`src/rtl/cpu_pkg.sv`:
```
// Shared CPU definitions: register file geometry and decoder/ALU operation encodings.
package cpu_pkg;

  localparam int unsigned REG_WIDTH      = 32;
  localparam int unsigned REG_ADDR_WIDTH = 5;
  localparam int unsigned ZERO_REG_IDX   = 0;

  typedef enum logic [2:0] {
    OP_NOP  = 3'b000,
    OP_ADD  = 3'b001,
    OP_SUB  = 3'b010,
    OP_AND  = 3'b011,
    OP_OR   = 3'b100,
    OP_XOR  = 3'b101,
    OP_LOAD = 3'b110
  } op_t;

endpackage

```
`src/rtl/regfile_scoreboard.sv`:
```
// Pending-write scoreboard: one busy bit per register, set on issue, cleared on writeback.
module regfile_scoreboard
  import cpu_pkg::*;
#(
  parameter int unsigned ADDR_WIDTH = REG_ADDR_WIDTH,
  parameter int unsigned ZERO_REG   = 1,
  localparam int unsigned DEPTH     = 2 ** ADDR_WIDTH
) (
  input  logic                  clk,
  input  logic                  rst,
  input  logic                  i_issue_en,
  input  logic [ADDR_WIDTH-1:0] i_issue_rd,
  input  logic                  i_wen,
  input  logic [ADDR_WIDTH-1:0] i_wr_addr,
  output logic [DEPTH-1:0]      o_busy
);

  logic [DEPTH-1:0] r_busy;
  logic [DEPTH-1:0] w_busy_next;

  // Next busy vector: clear on writeback first, then set on issue so the newer producer wins.
  always_comb begin
    w_busy_next = r_busy;
    if (i_wen) begin
      w_busy_next[i_wr_addr] = 1'b0;
    end
    if (i_issue_en) begin
      w_busy_next[i_issue_rd] = 1'b1;
    end
    if (ZERO_REG != 0) begin
      w_busy_next[ZERO_REG_IDX] = 1'b0;
    end
  end

  // Busy state register.
  always_ff @(posedge clk or posedge rst) begin
    if (rst) begin
      r_busy <= '0;
    end else begin
      r_busy <= w_busy_next;
    end
  end

  assign o_busy = r_busy;

endmodule

```
`src/rtl/regfile_bypass.sv`:
```
// Multi-read-port register file with write-first bypass, optional zero register and RAW scoreboard.
module regfile_bypass
  import cpu_pkg::*;
#(
  parameter int unsigned WIDTH      = REG_WIDTH,
  parameter int unsigned ADDR_WIDTH = REG_ADDR_WIDTH,
  parameter int unsigned NUM_RD     = 2,
  parameter int unsigned ZERO_REG   = 1
) (
  input  logic                         clk,
  input  logic                         rst,
  input  logic [NUM_RD*ADDR_WIDTH-1:0] i_rs_addr,
  output logic [NUM_RD*WIDTH-1:0]      o_rs_data,
  output logic [NUM_RD-1:0]            o_rs_busy,
  input  logic                         i_wen,
  input  logic [ADDR_WIDTH-1:0]        i_wr_addr,
  input  logic [WIDTH-1:0]             i_wr_data,
  input  logic                         i_issue_en,
  input  logic [ADDR_WIDTH-1:0]        i_issue_rd,
  output logic                         o_hazard
);

  localparam int unsigned DEPTH = 2 ** ADDR_WIDTH;

  if (NUM_RD < 1 || NUM_RD > 4) begin : g_bad_num_rd
    $error("regfile_bypass: NUM_RD must be in 1..4");
  end

  logic [WIDTH-1:0]  r_regs [DEPTH];
  logic [DEPTH-1:0]  w_busy;
  logic              w_wr_is_zero;
  logic              w_wr_valid;

  // Writes to the hardwired zero register are dropped.
  assign w_wr_is_zero = (ZERO_REG != 0) && (i_wr_addr == ADDR_WIDTH'(ZERO_REG_IDX));
  assign w_wr_valid   = i_wen && !w_wr_is_zero;

  // Register array write port.
  always_ff @(posedge clk or posedge rst) begin
    if (rst) begin
      for (int i = 0; i < int'(DEPTH); i++) begin
        r_regs[i] <= '0;
      end
    end else if (w_wr_valid) begin
      r_regs[i_wr_addr] <= i_wr_data;
    end
  end

  regfile_scoreboard #(
    .ADDR_WIDTH (ADDR_WIDTH),
    .ZERO_REG   (ZERO_REG)
  ) u_scoreboard (
    .clk        (clk),
    .rst        (rst),
    .i_issue_en (i_issue_en),
    .i_issue_rd (i_issue_rd),
    .i_wen      (i_wen),
    .i_wr_addr  (i_wr_addr),
    .o_busy     (w_busy)
  );

  for (genvar p = 0; p < int'(NUM_RD); p++) begin : g_rd
    logic [ADDR_WIDTH-1:0] w_addr;
    logic                  w_addr_is_zero;
    logic                  w_wr_hit;
    logic [WIDTH-1:0]      r_data;

    assign w_addr         = i_rs_addr[p*ADDR_WIDTH +: ADDR_WIDTH];
    assign w_addr_is_zero = (ZERO_REG != 0) && (w_addr == ADDR_WIDTH'(ZERO_REG_IDX));
    assign w_wr_hit       = i_wen && (i_wr_addr == w_addr);

    // Registered read with write-first bypass; zero register always reads 0.
    always_ff @(posedge clk or posedge rst) begin
      if (rst) begin
        r_data <= '0;
      end else if (w_addr_is_zero) begin
        r_data <= '0;
      end else if (w_wr_valid && w_wr_hit) begin
        r_data <= i_wr_data;
      end else begin
        r_data <= r_regs[w_addr];
      end
    end

    assign o_rs_data[p*WIDTH +: WIDTH] = r_data;
    // A writeback landing this cycle resolves the hazard through the bypass.
    assign o_rs_busy[p] = w_busy[w_addr] && !w_wr_hit;
  end

  assign o_hazard = |o_rs_busy;

endmodule

```
`config.mk`:
```
export PLATFORM = asap7
export DESIGN_NAME = regfile_bypass
export DESIGN_NICKNAME = d
export VERILOG_FILES = /design/src/rtl/cpu_pkg.sv /design/src/rtl/regfile_scoreboard.sv /design/src/rtl/regfile_bypass.sv
export SDC_FILE = /design/constraint.sdc
export NUM_CORES = 2
export LEC_CHECK = 0
export BUFFER_PORTS_ARGS = -buffer_cell BUFx2_ASAP7_75t_R
export CAP_MARGIN = 10
export CORE_MARGIN = 1
export CORE_UTILIZATION = 57
export CORNER = TC
export DETAILED_ROUTE_END_ITERATION = 8
export PLACE_DENSITY_LB_ADDON = 0.15
export SLEW_MARGIN = 40
export SYNTH_ARGS = -nofsm -noshare
export SYNTH_HDL_FRONTEND = slang
export SYNTH_SLANG_ARGS = --single-unit
```
`constraint.sdc`:
```
# times in ps, capacitances in fF
create_clock -name clk -period 3020 [get_ports clk]
set_input_delay 0 -clock clk [delete_from_list [all_inputs] [get_ports clk]]
set_output_delay 0 -clock clk [all_outputs]
set_load 3 [all_outputs]
```
==> qor.csv <==
metric;value;unit
arrival time worst endpoint;592;ps
Clk Latency, worst-skew pair;123;ps
post-synth top area share;0.415;
area grow syn2layout;10.8;%
GRT overflow;0;
final wirelength;33.7;mm
CP endpoint kind;flip-flop;
# Max-Cap Violations;0;
share of post-route cells with drive strength above 1;0.363;
Place WS;2443;ps
Lkg Pwr;814;nW
Seq/Total Area, Yosys;0.415;
Post-CTS Hold Buffers;241;
Pwr Density;1250;nW/µm²
Cells after Synth;7342;
Setup crit start kind;input port;
Synth cell types;42;
top_reg_cell synth;DFFASRHQNx1;
Bufs on Longest Clock Path;3;
commonest non-fill, non-tap cell in the layout;NAND2x1;
pin count of the biggest net entering global routing;134;
WP data required;3115;ps
Yosys reg bits;1087;
GRT Resource Usage Total;0.204;
hold slack;11.0;ps
DRT iter0 DRCs;2662;
Worst IR Drop VDD;802;µV
TritonCTS clock tree;done;
final antenna-violating net count;0;
Vias;82100;
most frequent cells in the layout;NAND2x1 (1,260), OA21x2 (1,106), DFFASRHQNx1 (1,087), TIEHIx1 (1,087), AO21x1 (716);
H-tree Lvls;2;
# fillers;9113;
final hold violation count;0;
post-route clock period utilization;0.165;
critical path class;input port to flip-flop;
die width;43.7;µm
outcome;complete, no violations;
I/O pin cnt;123;
Placeable Area;1730;µm²
Final nets;8442;
M2 WL;9.17;mm
Max-slew headroom;0.256;
worst hold path class;input port to flip-flop;
CTS sink cnt;1087;
first-pass GRT wire length;46.4;mm
Max Slew Vio Count;0;
vias in the first global route;67300;
Detailed Place HPWL;20.2;mm
synthesized area per cell;0.135;µm²
diodes inserted;0;
port bufs;122;
WL/cell;3.81;µm
Final min period;497;ps
Setup Skew;15.4;ps
WL M4;7.31;mm
vias per cell;9.31;
yosys warns;1;
worst-path maximum fanout;47;
Highest Signal Layer;M7;
Sum Neg Setup Slack;0;ps
DRC errors left;0;
Starting Density;0.572;
fin worst setup slack;2523;ps
setup violators final;0;
Synth async-reset ratio;1.00;
Final GP Congestion;0.614;
Post CTS Setup Buffer Count;0;
Achievable Freq;2010;MHz
Die Height;43.7;µm
Synth Cell Area;992;µm²
full die area;1910;µm²
count of standard-cell rows;154;
RSZ-0062 raised after global routing;no;
CTS buffer count;61;
root buffer cell;BUFx8;
DRT Pass-1 Iters;8;
Area contributors post-synth;DFFASRHQNx1 (42%), OA21x2 (11%), NAND2x1 (11%);
post-synth top area cell;DFFASRHQNx1;
Reg clk slew, reported paths;21;ps
M3 WL;15.8;mm
worst slew pin tran;238;ps
## cell families (layout without fill, tap and decap cells)
group | count (synthesis) | after routing | share of synthesized area
buf+inv | 1261 | 1272 | 0.0815
other cells | 1 | 1087 | 0.0000441
flops | 1087 | 1087 | 0.415
simple gates | 2105 | 2105 | 0.187
compound gates | 2883 | 2883 | 0.315
xor+xnor | 5 | 5 | 0.000808
## through the flow
step / power [mW] / util / instance area, µm² / cells
5_1_grt: 1.40 / 0.634 / 1100 / 8825
3_5_place_dp: 1.01 / 0.597 / 1040 / 8408
6_report: 1.37 / 0.634 / 1100 / 8825
2_1_floorplan: 0.965 / - / 1040 / 8428
4_1_cts: 1.35 / 0.623 / 1080 / 8765
3_3_place_gp: 0.999 / 0.586 / 1020 / 8328
## final timing paths
path,start,endpoint,slack [ps],cells past startpoint
worst min-delay path,i_wr_data[20],r_regs[596]$_DFFE_PP0P_,11,5
max in group asynchronous,rst,r_regs[667]$_DFFE_PP0P_,2555,16
min in group asynchronous,rst,r_regs[252]$_DFFE_PP0P_,18,9
worst min register to register,u_scoreboard.o_busy[27]$_DFF_PP0_,u_scoreboard.o_busy[27]$_DFF_PP0_,64,1
worst max register to register,r_regs[14]$_DFFE_PP0P_,g_rd[0].r_data[14]$_DFF_PP0_,2743,7
worst max-delay path,i_rs_addr[0],g_rd[0].r_data[23]$_DFF_PP0_,2523,15
## state kept, by name, summed over array words and instances, names as in the netlist
| signal | cells |
|---|---|
| g_rd.r_data | 64 |
| u_scoreboard.o_busy | 31 |
| r_regs | 992 |
## synthesized netlist by cell type, drive strengths merged (7+ instances only)
master / n
INV: 521
AND2: 285
AO33: 22
AO22: 20
OR5: 7
AO221: 99
OR2: 225
AOI211: 68
NOR2: 80
AOI22: 38
BUF: 740
OA22: 43
OA21: 1106
OAI22: 17
AOI21: 10
OAI21: 82
AOI221: 10
NAND2: 1263
AND4: 7
OA211: 565
OA33: 32
AO21: 716
OR4: 29
AND3: 69
DFFASRHQN: 1087
AO222: 8
AO32: 41
OR3: 138
## final cells by class
class,count,area (µm²),area share
clock buffers,101,26.1,0.0238
clock inverters,15,1.34,0.00122
inverters,521,23.3,0.0212
multi-input cells,4993,499,0.454
flip-flops and latches,1087,412,0.375
well taps,386,11.3,0.0102
tie cells,1087,47.5,0.0433
repair buffers,635,78.3,0.0712
## power breakdown
| part | internal (mW) | switching [mW] |
|---|---|---|
| combinational | 0.245 | 0.199 |
| clock | 0.183 | 0.161 |
| sequential | 0.505 | 0.0758 |
| total | 0.933 | 0.437 |
## routing by layer
metal  vias to the layer above  GRT usage
M4                         947     0.0987
M1                       26300          -
M3                        9469      0.405
M2                       45400      0.458
M7                           -   0.000897
M6                          13    0.00200
M5                          55     0.0443
## critical path: stages
cell and delay (ps):
BUFx2 16, BUFx8 31, BUFx3 43, BUFx12f 26, BUFx6f 22, BUFx24 26, BUFx16f 49, BUFx6f 37
BUFx24 51, OR2x2 42, OA211x2 38, AOI211x1 16, OR3x1 22, OA211x2 27, OA22x2 22
Note: power is estimated with default switching activity, not from simulation.
